This run uses the IHP SG13G2 PDK with a modified .lib file. The gates' delay, capacitance and power values were changed, so the results differ from those of the original IHP SG13G2. The other PDK files (.lef, .gds, wire RC) are unchanged.

**config.mk**
```make
export PLATFORM = ihp-sg13g2
export DESIGN_NAME = axis_forwarder
export DESIGN_NICKNAME = d
export VERILOG_FILES = /design/src/rtl/forwarder_pkg.sv /design/src/rtl/fwd_skid_fifo.sv /design/src/rtl/axis_forwarder.sv
export SDC_FILE = /design/constraint.sdc
export NUM_CORES = 1
export LEC_CHECK = 0
export BUFFER_PORTS_ARGS = -buffer_cell sg13g2_buf_2
export CAP_MARGIN = 10
export CORE_MARGIN = 22
export CORE_UTILIZATION = 60
export CTS_BUF_LIST = sg13g2_buf_16
export CTS_CLUSTER_SIZE = 5
export DETAILED_ROUTE_END_ITERATION = 10
export GPL_TIMING_DRIVEN = 0
export LIB_FILES = /design/modified/sg13g2_stdcell_typ_1p20V_25C.lib
export PLACE_DENSITY = 0.93
export SETUP_SLACK_MARGIN = 0.2
export SLEW_MARGIN = 20
export SYNTH_ARGS = -nofsm -noshare
export SYNTH_HDL_FRONTEND = slang
export SYNTH_HIERARCHICAL = 1
export SYNTH_SLANG_ARGS = --single-unit
```
**constraint.sdc**
```tcl
create_clock -name clk -period 6.23 [get_ports clk]
set_clock_uncertainty 0.1 [all_clocks]
set_input_delay 1.246 -clock clk [delete_from_list [all_inputs] [get_ports clk]]
set_output_delay 1.246 -clock clk [all_outputs]
set_load 0.1 [all_outputs]
```
**src/rtl/forwarder_pkg.sv**
```systemverilog
// Shared types and helpers for the AXI-Stream packet forwarder.
package forwarder_pkg;

    localparam logic [1:0] ST_IDLE   = 2'd0;
    localparam logic [1:0] ST_STREAM = 2'd1;
    localparam logic [1:0] ST_DRAIN  = 2'd2;
    localparam logic [1:0] ST_DONE   = 2'd3;

    localparam int BEAT_BYTES = 8;
    localparam int KEEP_WIDTH = 8;
    localparam int DATA_WIDTH = 64;

    typedef struct packed {
        logic [DATA_WIDTH-1:0] data;
        logic [KEEP_WIDTH-1:0] keep;
        logic                  last;
    } beat_t;

    // Byte-enable mask for the final beat given len % 8.
    function automatic logic [KEEP_WIDTH-1:0] lastkeep(input logic [2:0] rem);
        logic [KEEP_WIDTH-1:0] k;
        k = '1;
        if (rem != 3'd0) begin
            k = (8'd1 << rem) - 8'd1;
        end
        return k;
    endfunction

endpackage

```
**src/rtl/fwd_skid_fifo.sv**
```systemverilog
// Two-entry beat FIFO whose head entry is a register driving the AXI outputs.
module fwd_skid_fifo
    import forwarder_pkg::*;
(
    input  logic       clk,
    input  logic       rst,
    input  logic       push,
    input  beat_t      din,
    input  logic       pop,
    output logic [1:0] count,
    output beat_t      head
);

    beat_t      head_q;
    beat_t      tail_q;
    logic [1:0] cnt_q;
    logic       pop_ok;

    assign pop_ok = pop && (cnt_q != 2'd0);

    always_ff @(posedge clk) begin
        if (rst) begin
            head_q <= '0;
            tail_q <= '0;
            cnt_q  <= 2'd0;
        end else begin
            unique case ({push, pop_ok})
                2'b10: begin
                    if (cnt_q == 2'd0) begin
                        head_q <= din;
                    end else begin
                        tail_q <= din;
                    end
                    cnt_q <= cnt_q + 2'd1;
                end
                2'b01: begin
                    head_q <= tail_q;
                    cnt_q  <= cnt_q - 2'd1;
                end
                2'b11: begin
                    // Count is unchanged; the new beat lands behind any survivor.
                    if (cnt_q == 2'd2) begin
                        head_q <= tail_q;
                        tail_q <= din;
                    end else begin
                        head_q <= din;
                    end
                end
                default: begin
                end
            endcase
        end
    end

    assign count = cnt_q;
    assign head  = head_q;

endmodule

```
**src/rtl/axis_forwarder.sv**
```systemverilog
// Reads a filled packet buffer as 64-bit words and emits it as one AXI-Stream packet.
module axis_forwarder
    import forwarder_pkg::*;
#(
    parameter int ADDR_WIDTH = 10
) (
    input  logic                  clk,
    input  logic                  rst,
    input  logic                  ready_for_forwarder,
    input  logic [31:0]           len_to_forwarder,
    output logic [ADDR_WIDTH-1:0] forwarder_rd_addr,
    output logic                  forwarder_rd_en,
    input  logic [63:0]           forwarder_rd_data,
    output logic                  forwarder_done,
    output logic [63:0]           m_axis_tdata,
    output logic [7:0]            m_axis_tkeep,
    output logic                  m_axis_tlast,
    output logic                  m_axis_tvalid,
    input  logic                  m_axis_tready
);

    localparam int MAX_BEATS = 2 ** (ADDR_WIDTH - 1);
    localparam int MAX_BYTES = MAX_BEATS * BEAT_BYTES;
    localparam int CW        = ADDR_WIDTH + 3;
    localparam logic [31:0]           MAXB32 = 32'(MAX_BYTES);
    localparam logic [CW-1:0]         MAXB_N = CW'(MAX_BYTES);
    localparam logic [ADDR_WIDTH-1:0] ONE    = ADDR_WIDTH'(1);

    logic [1:0]            state;
    logic [1:0]            state_nxt;
    logic [ADDR_WIDTH-1:0] rd_cnt;
    logic [ADDR_WIDTH-1:0] rd_idx;
    logic [ADDR_WIDTH-1:0] nbeats;
    logic [ADDR_WIDTH-1:0] last_idx;
    logic [KEEP_WIDTH-1:0] lkeep;
    logic                  in_flight;

    logic                  over;
    logic [CW-1:0]         clamped;
    logic [ADDR_WIDTH-1:0] nbeats_in;
    logic                  start;

    logic [1:0]            fifo_cnt;
    beat_t                 head;
    beat_t                 push_beat;
    logic                  pop;
    logic [2:0]            occ;
    logic                  credit;
    logic                  rd_last;
    logic                  drained;

    // Beat count and last-beat mask for the incoming length.
    assign over      = len_to_forwarder > MAXB32;
    assign clamped   = over ? MAXB_N : len_to_forwarder[CW-1:0];
    assign nbeats_in = clamped[CW-1:3] + ADDR_WIDTH'(|clamped[2:0]);
    assign start     = (state == ST_IDLE) && ready_for_forwarder
                    && (len_to_forwarder != 32'd0);

    assign last_idx = nbeats - ONE;
    assign rd_last  = (rd_cnt == last_idx);
    assign pop      = m_axis_tvalid && m_axis_tready;

    // Slots freed by this cycle's handshake count as credit, keeping 1 beat/cycle.
    assign occ     = 3'(fifo_cnt) + 3'(in_flight) - 3'(pop);
    assign credit  = occ < 3'd2;
    assign drained = !in_flight
                  && ((fifo_cnt == 2'd0) || ((fifo_cnt == 2'd1) && pop));

    always_ff @(posedge clk) begin
        if (rst) begin
            state <= ST_IDLE;
        end else begin
            state <= state_nxt;
        end
    end

    always_comb begin
        state_nxt = state;
        unique case (state)
            ST_IDLE: begin
                if (ready_for_forwarder) begin
                    if (len_to_forwarder == 32'd0) begin
                        state_nxt = ST_DONE;
                    end else begin
                        state_nxt = ST_STREAM;
                    end
                end
            end
            ST_STREAM: begin
                if (credit && rd_last) begin
                    state_nxt = ST_DRAIN;
                end
            end
            ST_DRAIN: begin
                if (drained) begin
                    state_nxt = ST_DONE;
                end
            end
            ST_DONE: begin
                state_nxt = ST_IDLE;
            end
            default: begin
                state_nxt = ST_IDLE;
            end
        endcase
    end

    always_comb begin
        forwarder_rd_en   = 1'b0;
        forwarder_rd_addr = '0;
        forwarder_done    = 1'b0;
        unique case (state)
            ST_STREAM: begin
                forwarder_rd_en   = credit;
                forwarder_rd_addr = rd_cnt;
            end
            ST_DONE: begin
                forwarder_done = 1'b1;
            end
            default: begin
            end
        endcase
    end

    always_ff @(posedge clk) begin
        if (rst) begin
            rd_cnt    <= '0;
            rd_idx    <= '0;
            nbeats    <= '0;
            lkeep     <= '0;
            in_flight <= 1'b0;
        end else begin
            in_flight <= forwarder_rd_en;
            if (start) begin
                nbeats <= nbeats_in;
                lkeep  <= over ? 8'hFF : lastkeep(len_to_forwarder[2:0]);
                rd_cnt <= '0;
            end else if (forwarder_rd_en) begin
                rd_cnt <= rd_cnt + ONE;
            end
            if (forwarder_rd_en) begin
                rd_idx <= rd_cnt;
            end
        end
    end

    always_comb begin
        push_beat.data = forwarder_rd_data;
        push_beat.last = (rd_idx == last_idx);
        push_beat.keep = push_beat.last ? lkeep : 8'hFF;
    end

    fwd_skid_fifo u_skid (
        .clk   (clk),
        .rst   (rst),
        .push  (in_flight),
        .din   (push_beat),
        .pop   (pop),
        .count (fifo_cnt),
        .head  (head)
    );

    assign m_axis_tvalid = (fifo_cnt != 2'd0);
    assign m_axis_tdata  = head.data;
    assign m_axis_tkeep  = head.keep;
    assign m_axis_tlast  = head.last;

endmodule

```
**ihp-sg13g2_excerpts/config.mk**
```make
# Some lines of ihp-sg13g2/config.mk
# A value set with ?= is a default, which the design's own settings replace.
export DONT_USE_CELLS += \
sg13g2_lgcp_1 \
sg13g2_sighold \
sg13g2_slgcp_1 \
sg13g2_dfrbp_2
export MIN_ROUTING_LAYER    ?= Metal2
export MAX_ROUTING_LAYER    ?= Metal5
```
**ihp-sg13g2_excerpts/tech.lef**
```lef
# Some lines of ihp-sg13g2/lef/sg13g2_tech.lef
LAYER Metal2
  TYPE ROUTING ;
  DIRECTION VERTICAL ;
  PITCH 0.48 ;
  WIDTH 0.20 ;
END Metal2
LAYER Metal3
  TYPE ROUTING ;
  DIRECTION HORIZONTAL ;
  PITCH 0.42 ;
  WIDTH 0.20 ;
END Metal3
LAYER Metal4
  TYPE ROUTING ;
  DIRECTION VERTICAL ;
  PITCH 0.48 ;
  WIDTH 0.20 ;
END Metal4
LAYER Metal5
  TYPE ROUTING ;
  DIRECTION HORIZONTAL ;
  PITCH 0.42 ;
  WIDTH 0.20 ;
END Metal5
# Some lines of ihp-sg13g2/lef/sg13g2_stdcell.lef
SITE CoreSite
  CLASS CORE ;
  SIZE 0.48 BY 3.78 ;
END CoreSite
```
**ihp-sg13g2_excerpts/setRC.tcl**
```tcl
# Some lines of ihp-sg13g2/setRC.tcl
# kohm/um and pF/um, for estimates until the routed wires are extracted.
set_layer_rc -layer Metal2 -resistance 2.53519E-03 -capacitance 1.69121E-04
set_layer_rc -layer Metal3 -resistance 1.54329E-03 -capacitance 1.82832E-04
set_layer_rc -layer Metal4 -resistance 6.31424E-04 -capacitance 1.66454E-04
set_layer_rc -layer Metal5 -resistance 6.84051E-04 -capacitance 8.57431E-05
set_wire_rc -signal -resistance 2.07259E-03 -capacitance 1.73072E-04
set_wire_rc -clock -resistance 2.48603E-03 -capacitance 1.44812E-04
```
**ihp-sg13g2_excerpts/modified/cells.lib**
```liberty
/* modified .lib: these are not the original PDK's values */
/* Excerpt of the modified library that the flow read. It holds, for a selection of cell families,
   the type with the most total area after synthesis of run 1. Some cells of the worst setup path
   after synthesis of run 1 are included. Delay tables are given for some arcs of that path, cut to
   the rows and columns near its slews and loads. Further tables are examples, with their first few
   index points only. Other cells, attributes and tables are omitted. */
/* /design/modified/sg13g2_stdcell_typ_1p20V_25C.lib (modified) */
library (sg13g2_stdcell_typ_1p20V_25C) {
  delay_model : table_lookup;
  capacitive_load_unit (1,pf);
  leakage_power_unit : "1pW";
  time_unit : "1ns";
  voltage_unit : "1V";
  input_threshold_pct_fall : 50;
  input_threshold_pct_rise : 50;
  nom_voltage : 1.2;
  output_threshold_pct_fall : 50;
  output_threshold_pct_rise : 50;
  slew_lower_threshold_pct_fall : 20;
  slew_lower_threshold_pct_rise : 20;
  slew_upper_threshold_pct_fall : 80;
  slew_upper_threshold_pct_rise : 80;
  power_lut_template (POWER_7x7ds1) {
    variable_1 : input_transition_time;
    variable_2 : total_output_net_capacitance;
  }
  lu_table_template (TIMING_DELAY_7x7ds1) {
    variable_1 : input_net_transition;
    variable_2 : total_output_net_capacitance;
  }
  power_lut_template (passive_POWER_7x1ds1) {
    variable_1 : input_transition_time;
  }
  cell (sg13g2_a21oi_1) {
    area : 9.072;
    pin (Y) {
      direction : "output";
      function : "!((A1*A2)+B1)";
      timing () {
        related_pin : "A1";
        timing_sense : negative_unate;
        timing_type : combinational;
        cell_fall (TIMING_DELAY_7x7ds1) {
          index_1 ("0.0186, 0.0966, 0.174");
          index_2 ("0.001, 0.0234, 0.039");
          values ( \
            "0.0694975, 0.236328, 0.349013", \
            "0.120793, 0.310265, 0.423968", \
            "0.152885, 0.375295, 0.495324" \
          );
        }
      }
    }
    pin (A1) {
      direction : "input";
      capacitance : 0.00346601;
    }
    pin (A2) {
      direction : "input";
      capacitance : 0.00350691;
    }
    pin (B1) {
      direction : "input";
      capacitance : 0.00331003;
    }
  }
  cell (sg13g2_a21oi_2) {
    area : 14.5152;
    cell_leakage_power : 274.735;
    pin (Y) {
      direction : "output";
      function : "!((A1*A2)+B1)";
      internal_power () {
        related_pin : "B1";
        rise_power (POWER_7x7ds1) {
          index_1 ("0.0186, 0.0966");
          index_2 ("0.001, 0.0468, 0.078");
          values ( \
            "0.00522121, 0.00642238, 0.00632448", \
            "0.00520507, 0.00590283, 0.00584061" \
          );
        }
      }
    }
    pin (A1) {
      direction : "input";
      capacitance : 0.006685;
    }
    pin (A2) {
      direction : "input";
      capacitance : 0.00699232;
    }
    pin (B1) {
      direction : "input";
      capacitance : 0.00648613;
    }
  }
  cell (sg13g2_and2_1) {
    area : 9.072;
    cell_leakage_power : 155.499;
    pin (X) {
      direction : "output";
      function : "(A*B)";
      timing () {
        related_pin : "A";
        timing_sense : positive_unate;
        timing_type : combinational;
        cell_rise (TIMING_DELAY_7x7ds1) {
          index_1 ("0.0186, 0.0966");
          index_2 ("0.001, 0.0234");
          values ( \
            "0.131932, 0.268813", \
            "0.19599, 0.334808" \
          );
        }
      }
    }
    pin (A) {
      direction : "input";
      capacitance : 0.0029748;
    }
    pin (B) {
      direction : "input";
      capacitance : 0.00296726;
    }
  }
  cell (sg13g2_buf_1) {
    area : 7.2576;
    pin (X) {
      direction : "output";
      function : "A";
      timing () {
        related_pin : "A";
        timing_sense : positive_unate;
        timing_type : combinational;
        cell_rise (TIMING_DELAY_7x7ds1) {
          index_1 ("0.0186, 0.0966, 0.174");
          index_2 ("0.0648, 0.108, 0.18");
          values ( \
            "0.316222, 0.480828, 0.755169", \
            "0.362625, 0.527483, 0.801691", \
            "0.392202, 0.556839, 0.831463" \
          );
        }
      }
    }
    pin (A) {
      direction : "input";
      capacitance : 0.002535;
    }
  }
  cell (sg13g2_buf_16) {
    area : 45.36;
    cell_leakage_power : 845.088;
    pin (X) {
      direction : "output";
      function : "A";
    }
    pin (A) {
      direction : "input";
      capacitance : 0.0190959;
    }
  }
  cell (sg13g2_dfrbpq_1) {
    area : 48.9888;
    cell_leakage_power : 275.679;
    pin (Q) {
      direction : "output";
      function : "IQ";
      timing () {
        related_pin : "CLK";
        timing_sense : non_unate;
        timing_type : rising_edge;
        cell_rise (TIMING_DELAY_7x7ds1) {
          index_1 ("0.0186, 0.0966, 0.174");
          index_2 ("0.001, 0.0234, 0.039");
          values ( \
            "0.165691, 0.234849, 0.280764", \
            "0.205516, 0.275284, 0.321322", \
            "0.232725, 0.302365, 0.348391" \
          );
        }
      }
    }
    pin (CLK) {
      direction : "input";
      capacitance : 0.00218805;
      internal_power () {
        rise_power (passive_POWER_7x1ds1) {
          index_1 ("0.0186, 0.0966, 0.174");
          values ( \
            "0.012041, 0.0116199, 0.0116487" \
          );
        }
      }
    }
    pin (D) {
      direction : "input";
      capacitance : 0.0011215;
    }
    pin (RESET_B) {
      direction : "input";
      capacitance : 0.00401846;
    }
    ff (IQ,IQN) {
      clear : "RESET_B'";
      clocked_on : "CLK";
      next_state : "D";
    }
  }
  cell (sg13g2_inv_1) {
    area : 5.4432;
    cell_leakage_power : 41.5821;
    pin (Y) {
      direction : "output";
      function : "!(A)";
      timing () {
        related_pin : "A";
        timing_sense : negative_unate;
        timing_type : combinational;
        cell_rise (TIMING_DELAY_7x7ds1) {
          index_1 ("0.174, 0.3294");
          index_2 ("0.001, 0.0234");
          values ( \
            "0.0796295, 0.259258", \
            "0.0989345, 0.34307" \
          );
        }
      }
    }
    pin (A) {
      direction : "input";
      capacitance : 0.0025807;
    }
  }
  cell (sg13g2_mux2_1) {
    area : 18.144;
    cell_leakage_power : 152.73;
    pin (X) {
      direction : "output";
      function : "(!S*A0)+(S*A1)";
      timing () {
        related_pin : "A0";
        timing_sense : positive_unate;
        timing_type : combinational;
        cell_rise (TIMING_DELAY_7x7ds1) {
          index_1 ("0.0186, 0.0966");
          index_2 ("0.001, 0.0234");
          values ( \
            "0.109645, 0.207655", \
            "0.158932, 0.257404" \
          );
        }
      }
    }
    pin (A0) {
      direction : "input";
      capacitance : 0.00255811;
    }
    pin (A1) {
      direction : "input";
      capacitance : 0.00265384;
    }
    pin (S) {
      direction : "input";
      capacitance : 0.00464629;
    }
  }
  cell (sg13g2_nand2_1) {
    area : 7.2576;
    cell_leakage_power : 81.2456;
    pin (Y) {
      direction : "output";
      function : "!(A*B)";
      internal_power () {
        related_pin : "B";
        rise_power (POWER_7x7ds1) {
          index_1 ("0.0186, 0.0966, 0.174");
          index_2 ("0.001, 0.0234, 0.039");
          values ( \
            "0.00257032, 0.00276473, 0.00273221", \
            "0.00236931, 0.00258536, 0.0025922", \
            "0.0025226, 0.0025041, 0.00255299" \
          );
        }
      }
    }
    pin (A) {
      direction : "input";
      capacitance : 0.00268391;
    }
    pin (B) {
      direction : "input";
      capacitance : 0.00276965;
    }
  }
  cell (sg13g2_nand2b_1) {
    area : 9.072;
    pin (Y) {
      direction : "output";
      function : "!(!A_N*B)";
      timing () {
        related_pin : "A_N";
        timing_sense : positive_unate;
        timing_type : combinational;
        cell_fall (TIMING_DELAY_7x7ds1) {
          index_1 ("0.0966, 0.174");
          index_2 ("0.001, 0.0234, 0.039");
          values ( \
            "0.11383, 0.229784, 0.306864", \
            "0.137808, 0.254119, 0.331201" \
          );
        }
      }
    }
    pin (A_N) {
      direction : "input";
      capacitance : 0.00208523;
    }
    pin (B) {
      direction : "input";
      capacitance : 0.00281359;
    }
  }
  cell (sg13g2_nor2_1) {
    area : 7.2576;
    cell_leakage_power : 51.4126;
    pin (Y) {
      direction : "output";
      function : "!(A+B)";
      timing () {
        related_pin : "A";
        timing_sense : negative_unate;
        timing_type : combinational;
        cell_rise (TIMING_DELAY_7x7ds1) {
          index_1 ("0.0186, 0.0966, 0.174");
          index_2 ("0.001, 0.0234, 0.039");
          values ( \
            "0.0704725, 0.290501, 0.441329", \
            "0.110226, 0.342787, 0.494123", \
            "0.131826, 0.388409, 0.541676" \
          );
        }
      }
    }
    pin (A) {
      direction : "input";
      capacitance : 0.00304068;
    }
    pin (B) {
      direction : "input";
      capacitance : 0.00291906;
    }
  }
  cell (sg13g2_o21ai_1) {
    area : 9.072;
    cell_leakage_power : 91.1808;
    pin (Y) {
      direction : "output";
      function : "!((A1+A2)*B1)";
      timing () {
        related_pin : "A1";
        timing_sense : negative_unate;
        timing_type : combinational;
        cell_rise (TIMING_DELAY_7x7ds1) {
          index_1 ("0.0186, 0.0966");
          index_2 ("0.001, 0.0234, 0.039");
          values ( \
            "0.082215, 0.275061, 0.40711", \
            "0.117278, 0.314919, 0.447317" \
          );
        }
      }
    }
    pin (A1) {
      direction : "input";
      capacitance : 0.00340527;
    }
    pin (A2) {
      direction : "input";
      capacitance : 0.00337401;
    }
    pin (B1) {
      direction : "input";
      capacitance : 0.00324173;
    }
  }
  cell (sg13g2_or2_1) {
    area : 9.072;
    cell_leakage_power : 93.0649;
    pin (X) {
      direction : "output";
      function : "(A+B)";
      timing () {
        related_pin : "A";
        timing_sense : positive_unate;
        timing_type : combinational;
        cell_rise (TIMING_DELAY_7x7ds1) {
          index_1 ("0.0186, 0.0966");
          index_2 ("0.001, 0.0234");
          values ( \
            "0.0766587, 0.166384", \
            "0.127201, 0.217638" \
          );
        }
      }
    }
    pin (A) {
      direction : "input";
      capacitance : 0.00281437;
    }
    pin (B) {
      direction : "input";
      capacitance : 0.00261872;
    }
  }
  cell (sg13g2_tiehi) {
    area : 7.2576;
    cell_leakage_power : 42.3883;
    pin (L_HI) {
      direction : "output";
      function : "1";
    }
  }
  cell (sg13g2_xnor2_1) {
    area : 14.5152;
    cell_leakage_power : 109.07;
    pin (Y) {
      direction : "output";
      function : "!(A^B)";
      timing () {
        related_pin : "A";
        timing_sense : non_unate;
        timing_type : combinational;
        cell_rise (TIMING_DELAY_7x7ds1) {
          index_1 ("0.0186, 0.0966, 0.174");
          index_2 ("0.001, 0.0234, 0.039");
          values ( \
            "0.0598357, 0.205057, 0.303982", \
            "0.0901316, 0.240441, 0.339767", \
            "0.108952, 0.271004, 0.371187" \
          );
        }
      }
    }
    pin (A) {
      direction : "input";
      capacitance : 0.0062964;
    }
    pin (B) {
      direction : "input";
      capacitance : 0.00569891;
    }
  }
}
```
# results with the modified .lib
# After elaboration in Yosys (flattened, before gate mapping)
# Cells that the tools add are included.
[classes]
muxes = 19
n_eq_ne = 16
n_reduce_logical = 23
shift = 1
n_lt_le_gt_ge = 2
add_sub_neg = 8
[ops]
columns = ["op", "count"]
rows = [
  ["two-way mux 73 bit", 4],
  ["one-hot mux 73 bit (3 select lines)", 1],
  ["one-hot mux 73 bit (2 select lines)", 1],
  ["greater-than comparator 32 x 13 -> 1 bit, second input constant", 1],
  ["zero test 32 bit", 1],
  ["nonzero test 32 bit", 1],
  ["two-way mux 8 bit", 3],
  ["== test 10 bit", 2],
  ["two-way mux 13 bit", 1],
  ["adder 10 x 1 -> 10 bit", 1],
  ["adder 10 x 1 -> 10 bit, second input constant", 1],
  ["== test 2 bit, second input constant", 5],
  ["two-way mux 10 bit", 1],
  ["subtractor 10 x 1 -> 10 bit, second input constant", 1],
  ["two-way mux 2 bit", 4],
  ["inequality test 2 bit, second input constant", 4],
  ["one-hot mux 2 bit (4 select lines)", 1],
  ["left shift 1 x 3 -> 8 bit, first input constant", 1],
  ["subtractor 8 x 1 -> 8 bit, second input constant", 1],
  ["logical AND 1 bit", 7],
  ["== test 2 x 1 -> 1 bit, second input constant", 3],
  ["AND reduction 3 bit", 2],
  ["nonzero test 2 bit", 3],
  ["nonzero test 3 bit", 2],
  ["14 further kinds", 17],
]
[totals]
elab_cells = 82
in_bits = 100
ff_bits = 189

# Depth between registers and ports, before layout
# Gate-level depths: netlist of run 1.
[logic_depth]
depth_word = 7
depth_mapped = 10
mapped_depth_nobuf = 8

# Hierarchy
# The synthesis of run 1 kept the hierarchy.
[modules_own_cells]
columns = ["mod", "n_inst", "cells_per_inst", "area_per_inst_um2"]
rows = [
  ["fwd_skid_fifo", 1, 747, 13312.3],
  ["axis_forwarder", 1, 336, 5161.9],
]

# Worst setup path before layout of run 1
# OpenSTA, ideal clock, no wires.
[synth_path]
kind = "in2out"
start = "input port m_axis_tready"
end = "output port forwarder_rd_en"
path_buffers = 1
path_slack_ps = 2527
stages = 4
arrival_ps = 2357
path_cell_list = "a21oi_1 nand2b_1 inv_1 buf_1"
[synth_via]
elab_chain_cells = 4
[synth_rtl]
columns = ["element", "line", "source"]
rows = [
  ["start: declaration", "axis_forwarder.sv:19", "input logic m_axis_tready"],
  ["logical AND 1 bit", "axis_forwarder.sv:61", "assign pop = m_axis_tvalid && m_axis_tready;"],
  ["subtractor 3 x 1 -> 3 bit", "axis_forwarder.sv:64", "assign occ = 3'(fifo_cnt) + 3'(in_flight) - 3'(pop);"],
  ["less-than comparator 3 x 2 -> 1 bit", "axis_forwarder.sv:65", "assign credit = occ < 3'd2;"],
  ["two-way mux 1 bit", "axis_forwarder.sv:112", "unique case (state)"],
  ["end: declaration", "axis_forwarder.sv:12", "output logic forwarder_rd_en,"],
]
# Every way passes these cells.

# Worst setup path after layout of run 1
# Ends and elaborated chain as after synthesis.

# Cells and area after synthesis of run 1, for the excerpt's cell types
[synth_cells_by_type]
columns = ["cell_type", "count", "total_area_um2"]
rows = [
  ["dfrbpq_1", 189, 9258.9],
  ["nand2_1", 257, 1865.2],
  ["a21oi_2", 79, 1146.7],
  ["a21oi_1", 96, 870.9],
  ["inv_1", 88, 479.0],
  ["buf_16", 10, 453.6],
  ["xnor2_1", 30, 435.5],
  ["buf_1", 39, 283.0],
  ["nor2_1", 18, 130.6],
  ["and2_1", 12, 108.9],
  ["nand2b_1", 10, 90.7],
  ["o21ai_1", 8, 72.6],
  ["mux2_1", 3, 54.4],
  ["or2_1", 5, 45.4],
  ["tiehi", 2, 14.5],
  ["types not in the excerpt (27)", 237, 3164.2],
  ["total", 1083, 18474.1],
]

# Worst setup path after synthesis of run 1, arc by arc
# OpenSTA, ideal clock, no wires.
[synth_path_start]
kind = "in2out"
port_arrival_ns = 1.2460
[synth_path_arcs]
columns = ["cell_type", "arc", "edges", "input_transition_ns", "fanout", "load_cap_pF", "arc_delay_ns", "t_out_ns"]
rows = [
  ["a21oi_1", "A1 -> Y", "rise -> fall", 0.0000, 2, 0.0051, 0.0866, 1.3326],
  ["nand2b_1", "A_N -> Y", "fall -> fall", 0.1019, 7, 0.0199, 0.2135, 1.5461],
  ["inv_1", "A -> Y", "fall -> rise", 0.1770, 5, 0.0139, 0.1845, 1.7306],
  ["buf_1", "A -> X", "rise -> rise", 0.1480, 10, 0.1288, 0.6261, 2.3567],
]
[synth_capture]
arrival_ns = 2.3567
required_ns = 4.8840
path_slack_ns = 2.5273

# results with the modified .lib
==> reports/metrics.cfg, run 1 <==
[setup_path]
critPathMaxFanout=8
start_kind=input port
r2r-start=u_skid/count[1]
rr_worst_depth=11
r2r_slack_ns=2.26
arrival_ns=3.03
r2r_end=u_skid/head[51]
crit_path_end_kind=output port
path_class=input port to output port
worstPathRequired_ns=4.88

[drt]
drt_iter0_markers=682
finalWirelength_um=44100
drc=0
via_count=9481
wl_metal2_um=24100
wl_per_cell_um=27.8
wl_metal3_um=17500
route.metal4.wl_um=2470
detail-route-antenna-nets=0
firstDrtPassIters=4
viasPerCell=5.97

[sta]
final_hold_viol_count=0
slew_headroom_pct=62.0
finalSetupViolations=0
fmax_ghz=0.229
min_period_ns=4.37
rsz0062_at_grt=false
finalSetupTns_ns=0
min_period_over_period_pct=70.2
slew_violations=0
worst_pin_slew_ns=0.953
drv_fanout=1

[clocking]
cts_buffer_depth=3
cts.sinks=189
h-tree-depth=5
cts-root-buf=buf_16
post_cts.repair.setup_buffers=0
insertion_delay_ns=0.43
cts_buffers=49
ctsHoldBuffers=0
clk_pin_slew_ns=0.03
cts_tree=built
cts_resized=0

[floorplan]
die_w_um=219
fp.dieH_um=219
pin_count=186
rows=46
core_area_mm2=0.0305
taps=0
die_area_mm2=0.0482
initial_core_util_pct=60.6

[power_and_ir_drop]
power.density_mw_per_mm2=174
p_leak_nw=424
fin_total_pwr_mw=4.23
ir_drop_uv=13400

[synthesis]
mappedNetlistArea_mm2=0.0185
syn_inst=1083
seq_area_frac_synth_pct=50.1
yosys.area_share.simple_pct=18.9
synth_mux_area_share_pct=0.403
synth_xor_area_share_pct=3.06
synth_seq_cells=189
syn_avg_cell_area_um2=17.1
synth_warnings=4
synth_comb_area_leader=simple AND/OR/NAND/NOR gates
synth_ff_type=dfrbpq_1
synth-compound-area-share_pct=17.8
ys_types=42

[grt]
use_metal4_pct=0.690
grt_antenna_before_repair=0
metal3_usage_pct=17.0
grt_pass1_vias=9520
top_usage_layer=Metal2
grt_usage_pct=12.1
grt_use_metal2_pct=32.7
grt_max_degree=17
grt-ovfl-total=0
grt_pass1_wl_um=67600

[placement]
dpl.hpwl_um=33200
port_buffers=184
dp.cells=1535
place.gp.congestion=0.545

[min_path]
holdPathStages=2
hold_path_end=rd_idx[6]
hold_start=rd_idx[6]
hold_path.class=register to register

[finish]
area_growth_pct=31.7
fin_nets=1686
finalNonFillerCells=1587
diodes=0
final_util_pct=79.9
layout-drive-gt1-share_pct=24.5

[status]
violations=fanout limit
status=finished with violations

[run]
cap_viol_max_count=0

-- stage by stage --
stage               instance area, um^2  hold slack (ns)  setup WS (ns)
finish                            24300            0.284           1.86
global route                      24300            0.304           1.72
CTS                               24300            0.284           1.84
detailed placement                22100            0.275           1.70
global placement                  21500            0.259           1.99
floorplan                         19800            0.246           2.53
-- cell usage after synthesis, types with 12 or more instances --
master	instances	area, um^2
a21oi_1	96	871
nand2_1	257	1870
nand3_1	22	200
dfrbpq_1	189	9260
a221oi_1	79	1150
buf_8	17	401
inv_1	88	479
nor2b_1	12	109
a21oi_2	79	1150
xnor2_1	30	435
and2_1	12	109
buf_1	39	283
nor2_1	18	131
-- how the worst max path moves through the flow --
stage	start	endpoint	cells after the start
finish	m_axis_tready	forwarder_rd_en	7
CTS	m_axis_tready	forwarder_rd_en	7
global route	m_axis_tready	forwarder_rd_en	7
detailed placement	m_axis_tready	u_skid/head[3]	10
global placement	m_axis_tready	forwarder_rd_en	6
floorplan	m_axis_tready	forwarder_rd_en	4
-- cells in the final DEF, fill, tap and decap left out, drive strengths merged --
| master | synthesis | final |
|---|---|---|
| nand4 | 11 | 11 |
| nor2b | 13 | 13 |
| a221oi | 79 | 79 |
| nor2 | 28 | 28 |
| and2 | 12 | 12 |
| a22oi | 3 | 3 |
| nand2 | 266 | 266 |
| and4 | 5 | 5 |
| xnor2 | 30 | 30 |
| or4 | 3 | 3 |
| tiehi | 2 | 189 |
| inv | 88 | 91 |
| dfrbpq | 189 | 189 |
| nor3 | 14 | 14 |
| nand2b | 11 | 11 |
| and3 | 2 | 2 |
| mux2 | 4 | 4 |
| nor4 | 13 | 13 |
| nand3 | 22 | 22 |
| buf | 82 | 396 |
| o21ai | 8 | 8 |
| a21o | 1 | 1 |
| or3 | 2 | 2 |
| nand3b | 4 | 4 |
| or2 | 7 | 7 |
| xor2 | 9 | 9 |
| a21oi | 175 | 175 |
-- where the power goes --
part	switching [mW]	internal (mW)
Sequential	0.0182	1.86
Clock	0.445	1.52
Combinational	0.259	0.132
Total	0.722	3.51
-- kinds of logic after synthesis --
kind of cell | count (synthesis)
and+or+nand+nor | 413
AOI/OAI and AO/OA | 266
DFF | 189
buffers and inverters | 170
xor gates and xnor gates | 39
muxes | 4
other | 2
-- area by class of cell --
cell class              count  area (um^2)
plain buffers              82         1310
clock buffers              49         2220
clock inverters             3         16.3
fillers                  1127         6140
inverters                  88          479
multi-input cells         722         7410
flip-flops and latches    189         9260
tie cells                 189         1370
repair buffers            265         2260
-- worst max-delay path, stage by stage --
cell and delay (ns):
buf_2 0.09, a21oi_1 0.18, nand2b_1 0.29, inv_1 0.30
buf_1 0.22, buf_1 0.30, buf_2 0.40
-- layer usage --
| layer | share of wire [%] | vias up |
|---|---|---|
| Metal5 | 0.064 | - |
| Metal2 | 55 | 4398 |
| Metal3 | 40 | 406 |
| Metal1 | - | 4671 |
| Metal4 | 5.6 | 6 |
-- flip-flops by register name (all words and copies together) (netlist names) --
signal,flops
state,2
u_skid/tail_q,73
in_flight,1
u_skid/head,73
lkeep,8
u_skid/count,2
rd_idx,10
rd_cnt,10
nbeats,10
Note: power is estimated with default switching activity, not from simulation.
==> inputs of run 2 (changes only) <==
Settings changed: ABC_AREA set to 1, CORE_UTILIZATION 60 to 58, PLACE_DENSITY 0.93 to 0.89.
Clock period 6.23 ns to 4.3 ns, I/O delays scaled along.
# results with the modified .lib
==> reports/metrics.cfg, run 2 <==
[status]
status=finished with violations
violations=fanout limit

[clocking]
clk_pin_slew_ns=0.03  ; about the same
cts_buffers=49  ; unchanged
cts_tree=built
cts.sinks=189  ; unchanged
post_cts.repair.setup_buffers=0  ; unchanged
cts_resized=0  ; unchanged
insertion_delay_ns=0.43  ; about the same
cts-root-buf=buf_16
h-tree-depth=5  ; unchanged
ctsHoldBuffers=0  ; unchanged
cts_buffer_depth=3  ; unchanged

[placement]
place_area_mm2=0.0249  ; +13%
dpl_worst_slack_ns=0.559  ; -1.14 ns
port_buffers=185  ; +0.54%
dpl.hpwl_um=36700  ; +10%
place.gp.congestion=0.524  ; -3.9%

[grt]
grt_usage_pct=11.3  ; -0.76 points
grt_pass1_wl_um=72900  ; +7.8%
grt-ovfl-total=0  ; unchanged
grt_use_metal2_pct=29.7  ; -3.0 points
top_usage_layer=Metal2
grt_antenna_before_repair=0  ; unchanged
grt_max_degree=17  ; unchanged
use_metal4_pct=0.431  ; -0.26 points
grt_pass1_vias=10744  ; +13%
metal3_usage_pct=16.8  ; -0.20 points

[finish]
fillCellCount=1565  ; +39%
area_growth_pct=28.3
fin_nets=2068  ; +23%
multi_input_area_mm2=0.00877  ; +18%
diodes=0  ; unchanged
layout.cells.most_common=nand2_1
layout_common_cells=245 x nand2_1, 199 x buf_2, 189 x dfrbpq_1, 189 x tiehi, 181 x inv_1
regArea_mm2=0.00926  ; unchanged
layout-drive-gt1-share_pct=24.5  ; -0.032 points
fin_area_mm2=0.0271  ; +12%

[floorplan]
rows=50  ; +8.7%
die_area_mm2=0.0552  ; +15%
pin_count=186  ; unchanged
core_area_mm2=0.0360  ; +18%
taps=0  ; unchanged
die_w_um=235  ; +7.1%
initial_core_util_pct=58.7  ; -1.9 points
fp.dieH_um=235  ; +7.1%

[min_path]
hold_path.class=register to register
hold_path_end=rd_idx[9]
hold_start=rd_idx[9]
holdPathStages=2  ; unchanged

[synthesis]
mappedNetlistArea_mm2=0.0211  ; +14%
synth_area_leaders=dfrbpq_1 44%, nand2_1 8.4%, nand3_1 5.0%, o21ai_1 4.7%, nand3b_1 4.6%
synth_mux_area_share_pct=0  ; -0.40 points
synth_comb_area_leader=simple AND/OR/NAND/NOR gates
synth-compound-area-share_pct=5.13  ; -13 points
ys_types=26  ; -38%
yosys.area_share.simple_pct=34.3  ; +15 points
synth_ff_type=dfrbpq_1
syn_inst=1446  ; +34%
syn_avg_cell_area_um2=14.6  ; -14%
synth_warnings=4  ; unchanged
yosysTopAreaCell=dfrbpq_1
synth_top_area_share_pct=43.8  ; -6.3 points
seq_area_frac_synth_pct=43.8  ; -6.3 points
synth_xor_area_share_pct=1.99  ; -1.1 points
synth_seq_cells=189  ; unchanged
synth_common_cells=245 x nand2_1, 189 x dfrbpq_1, 178 x inv_1
yosysMostFrequentCell=nand2_1

[drt]
via_count=10875  ; +15%
drc=0  ; unchanged
finalWirelength_um=47500  ; +7.8%
wl_per_cell_um=24.1  ; -13%
firstDrtPassIters=4  ; unchanged
drt_iter0_markers=765  ; +12%
viasPerCell=5.52  ; -7.6%
detail-route-antenna-nets=0  ; unchanged

[setup_path]
setup.worst_path.start=nbeats[0]
r2r-start=nbeats[0]
path_class=register to register
cp_slowest_cell=nor2b_2
r2r_slack_ns=0.87  ; -1.39 ns
rr_worst_depth=16  ; +5
worstPathCellList=nor2_2 -> nand2_2 -> inv_2 -> nand4_1 -> nor2_2 -> xnor2_1 -> xnor2_1 -> nand3_1 -> a21oi_1 -> nor2b_2 -> buf_1 -> nand2_1 -> nand2_1 -> nand3_1 -> nand2_1 -> inv_1
start_kind=register
max_stage_delay_ns=0.39  ; about the same
cp_common_cell=nand2_1
r2r_end=u_skid/head[8]
critPathMaxFanout=8  ; unchanged
arrival_ns=3.65  ; +0.62 ns
worstPathRequired_ns=4.51  ; -0.37 ns
crit_path_end_kind=register

[power_and_ir_drop]
ir_drop_uv=5510  ; -59%
p_leak_nw=545  ; +29%
power.density_mw_per_mm2=270  ; +56%

[sta]
min_period_ns=3.43
drv_fanout=1  ; unchanged
holdWs_ns=0.236  ; -0.0483 ns
slew_violations=0  ; unchanged
min_period_over_period_pct=79.9
rsz0062_at_grt=false
slew_headroom_pct=69.1  ; +7.1 points
finalWorstSetupSlack_ns=0.865  ; -0.991 ns
final_hold_viol_count=0  ; unchanged
finalSetupViolations=0  ; unchanged
fmax_ghz=0.291
finalSetupTns_ns=0  ; unchanged
worst_pin_slew_ns=0.775  ; -0.178 ns

[run]
cap_viol_max_count=0  ; unchanged

[run 2: changes by cell type in the layout (fill, tap and decap cells not counted), sizes merged, moves of 64 or more]
cell / before / now
nand3: 22 / 116
nor2b: 13 / 77
o21ai: 8 / 110
inv: 91 / 242
a21oi: 175 / 4
nand2b: 11 / 90
a221oi: 79 / 0
nand3b: 4 / 77
nand4: 11 / 80
[run 2: worst max-delay path: cells and delay by family, from the launching register on]
kind                   cells  cell delay [ns]
AND/OR/NAND/NOR           10             1.95
XOR/XNOR                   2             0.38
AO/OA/AOI/OAI              1             0.19
buffers and inverters      3             0.43
flip-flops                 1             0.27
[run 2: metal layers]
layer   up-vias  routed length, um
Metal1     5576                  -
Metal2     4822              25000
Metal3      467              19500
Metal4       10               2890
Metal5        -                 51
[run 2: area by class of cell]
cell class / count / area share, %
tie: 189 / 5.05
multi-input combinational: 920 / 32.3
sequential: 189 / 34.1
inverter: 239 / 5.23
clock buffer: 49 / 8.19
timing repair buffer: 284 / 8.83
clock inverter: 3 / 0.0602
buffer: 96 / 6.22
[run 2: worst max path at each step]
stage / end / cells after the start
finish: u_skid/head[8] / 16
global route: u_skid/head[4] / 16
CTS: u_skid/head[4] / 16
detailed placement: rd_cnt[7] / 17
global placement: rd_cnt[3] / 15
floorplan: forwarder_rd_en / 6
[run 2: metrics by stage]
stage / total power [mW] / cells / util [%]
2_1_floorplan: 4.11 / 1633 / -
3_3_place_gp: 4.41 / 1818 / 67.1
3_5_place_dp: 4.50 / 1917 / 69.1
4_1_cts: 7.35 / 1969 / 75.4
5_1_grt: 7.54 / 1969 / 75.4
6_report: 7.34 / 1969 / 75.4
[run 2: cells by family after synthesis]
family / count (synthesis)
buf+inv: 335
simple gates: 773
xor+xnor: 29
other cells: 2
compound gates: 118
flops: 189
[run 2: where the power goes]
part	switching, mW	internal [mW]	total (mW)
registers	0.0641	2.88	2.94
logic	0.953	0.605	1.56
clock network	0.642	2.20	2.84
total	1.66	5.68	7.34
==> inputs of run 3 (changes only) <==
Settings changed: ABC_AREA 1 to 0, CORE_UTILIZATION 58 to 57.
Clock period 4.3 ns to 3.2 ns, I/O delays scaled along.
# results with the modified .lib
==> reports/metrics.cfg, run 3 (same netlist as run 1, synthesis figures left out) <==
[status]
status=finished with violations
violations=fanout limit

[finish]
multi_input_area_mm2=0.00742  ; -15%
fillCellCount=1316  ; -16%
diodes=0  ; unchanged
area_growth_pct=32.3
layout-drive-gt1-share_pct=26.2  ; +1.7 points
layout_common_cells=257 x nand2_1, 215 x buf_2, 189 x dfrbpq_1, 189 x tiehi, 98 x buf_1
regArea_mm2=0.00926  ; unchanged
fin_nets=1688  ; -18%
layout.cells.most_common=nand2_1

[setup_path]
r2r_end=u_skid/head[21]
critPathMaxFanout=8  ; unchanged
crit_path_end_kind=output port
start_kind=register
r2r_slack_ns=0.35  ; -0.51 ns
arrival_ns=2.11  ; -1.54 ns
worstPathRequired_ns=2.46  ; -2.05 ns
rr_worst_depth=12  ; -4
r2r-start=u_skid/count[0]
path_class=register to output port

[drt]
drc=0  ; unchanged
wl_per_cell_um=26.7  ; +11%
wl_metal3_um=17500  ; -11%
via_count=9233  ; -15%
drt_iter0_markers=478  ; -38%
viasPerCell=5.81  ; +5.2%
firstDrtPassIters=5  ; +1
wl_metal2_um=23100  ; -7.6%
route.metal4.wl_um=1790  ; -38%
detail-route-antenna-nets=0  ; unchanged
finalWirelength_um=42400  ; -11%

[floorplan]
pin_count=186  ; unchanged
core_area_mm2=0.0319  ; -11%
rows=47  ; -6.0%
die_w_um=224  ; -4.6%
die_area_mm2=0.0502  ; -9.1%
fp.dieH_um=224  ; -4.6%
taps=0  ; unchanged
initial_core_util_pct=57.9  ; -0.80 points

[power_and_ir_drop]
ir_drop_uv=26700  ; +380%
p_leak_nw=474  ; -13%
fin_total_pwr_mw=8.22  ; +12%
power.density_mw_per_mm2=337  ; +25%

[grt]
grt_pass1_wl_um=66100  ; -9.2%
grt_usage_pct=11.2  ; -0.13 points
grt_max_degree=17  ; unchanged
grt_pass1_vias=9457  ; -12%
grt_antenna_before_repair=0  ; unchanged
grt-ovfl-total=0  ; unchanged

[sta]
finalSetupViolations=0  ; unchanged
slew_violations=0  ; unchanged
drv_fanout=1  ; unchanged
holdWs_ns=0.282  ; +0.0463 ns
fmax_ghz=0.351
min_period_over_period_pct=89.0
rsz0062_at_grt=false
min_period_ns=2.85
final_hold_viol_count=0  ; unchanged
worst_pin_slew_ns=0.610  ; -0.164 ns
finalSetupTns_ns=0  ; unchanged
slew_headroom_pct=75.7  ; +6.6 points

[clocking]
h-tree-depth=5  ; unchanged
cts_buffers=49  ; unchanged
cts_tree=built
insertion_delay_ns=0.44  ; about the same
cts.sinks=189  ; unchanged
cts-root-buf=buf_16
clk_pin_slew_ns=0.03  ; about the same
cts_buffer_depth=3  ; unchanged

[run]
cap_viol_max_count=0  ; unchanged

[min_path]
hold_start=u_skid/tail_q[70]
hold_path.class=register to register
hold_path_end=u_skid/tail_q[70]
holdPathStages=2  ; unchanged

[placement]
port_buffers=184  ; -0.54%
place.gp.congestion=0.557  ; +6.2%
dpl.hpwl_um=32800  ; -11%

-- run 3: changes by cell type in the layout (fill, tap and decap cells not counted), moves of 50 or more --
| cell | before | now |
|---|---|---|
| a21oi_1 | 4 | 94 |
| a21oi_2 | 0 | 81 |
| a221oi_1 | 0 | 79 |
| inv_1 | 181 | 90 |
| inv_2 | 59 | 1 |
| nand2_2 | 59 | 9 |
| nand2b_1 | 90 | 10 |
| nand3_1 | 116 | 22 |
| nand3b_1 | 77 | 4 |
| nand4_1 | 80 | 11 |
| nor2b_2 | 55 | 1 |
| o21ai_1 | 110 | 8 |
-- run 3: power breakdown --
part / internal, mW / total [mW] / switching (mW)
clock: 2.95 / 3.81 / 0.861
combinational: 0.258 / 0.761 / 0.502
sequential: 3.62 / 3.65 / 0.0332
total: 6.83 / 8.22 / 1.40
-- run 3: critical path, stage by stage, from the launching register on --
cell and delay (ns):
dfrbpq_1 0.27, nor2b_2 0.30, buf_2 0.22, nand2b_1 0.17
inv_2 0.15, buf_2 0.18, buf_4 0.20, buf_8 0.18
-- run 3: layout make-up --
| class | count | area share [%] |
|---|---|---|
| clock buffer | 49 | 9.09 |
| tie | 189 | 5.61 |
| multi-input combinational | 722 | 30.4 |
| timing repair buffer | 267 | 9.63 |
| clock inverter | 3 | 0.0668 |
| sequential | 189 | 37.9 |
| inverter | 88 | 1.97 |
| buffer | 82 | 5.37 |
-- run 3: worst max path at each step --
stage                          startpoint               to  slack (ns)  depth (start not counted)
after floorplan             m_axis_tready  forwarder_rd_en        0.71                          4
after global placement      m_axis_tready  forwarder_rd_en        0.15                          6
after detailed placement    m_axis_tready  u_skid/head[55]       -0.73                         10
after CTS                 u_skid/count[0]  u_skid/head[36]        0.20                         11
after global routing      u_skid/count[0]  forwarder_rd_en        0.22                          8
final                            state[0]  forwarder_rd_en        0.35                          7
-- run 3: timing repair --
| action | 4_1_cts | 5_1_grt |
|---|---|---|
| pin swaps | 1 | 9 |
| gates cloned | 0 | 0 |
| resized for setup | 25 | 8 |
| endpoints found under the setup margin | 73 | 60 |
| setup buffers | 1 | 1 |
| hold buffers | 0 | 0 |
-- run 3: metal layers --
layer   vias up  part of all wire, %  global-route usage [%]
Metal2     4268                   55                    29.8
Metal3      293                   41                    16.3
Metal5        -                0.078                       0
Metal1     4670                    -                       -
Metal4        2                  4.2                   0.349
-- run 3: through the flow --
stage                     cells  instance area [um^2]  setup WS (ns)  util, %
after floorplan            1270                 19800          0.709        -
after CTS                  1588                 24400          0.198     76.5
after detailed placement   1535                 22100         -0.727     69.3
final                      1589                 24400          0.351     76.6
after global placement     1454                 21500          0.148     67.4
after global routing       1589                 24400          0.218     76.6
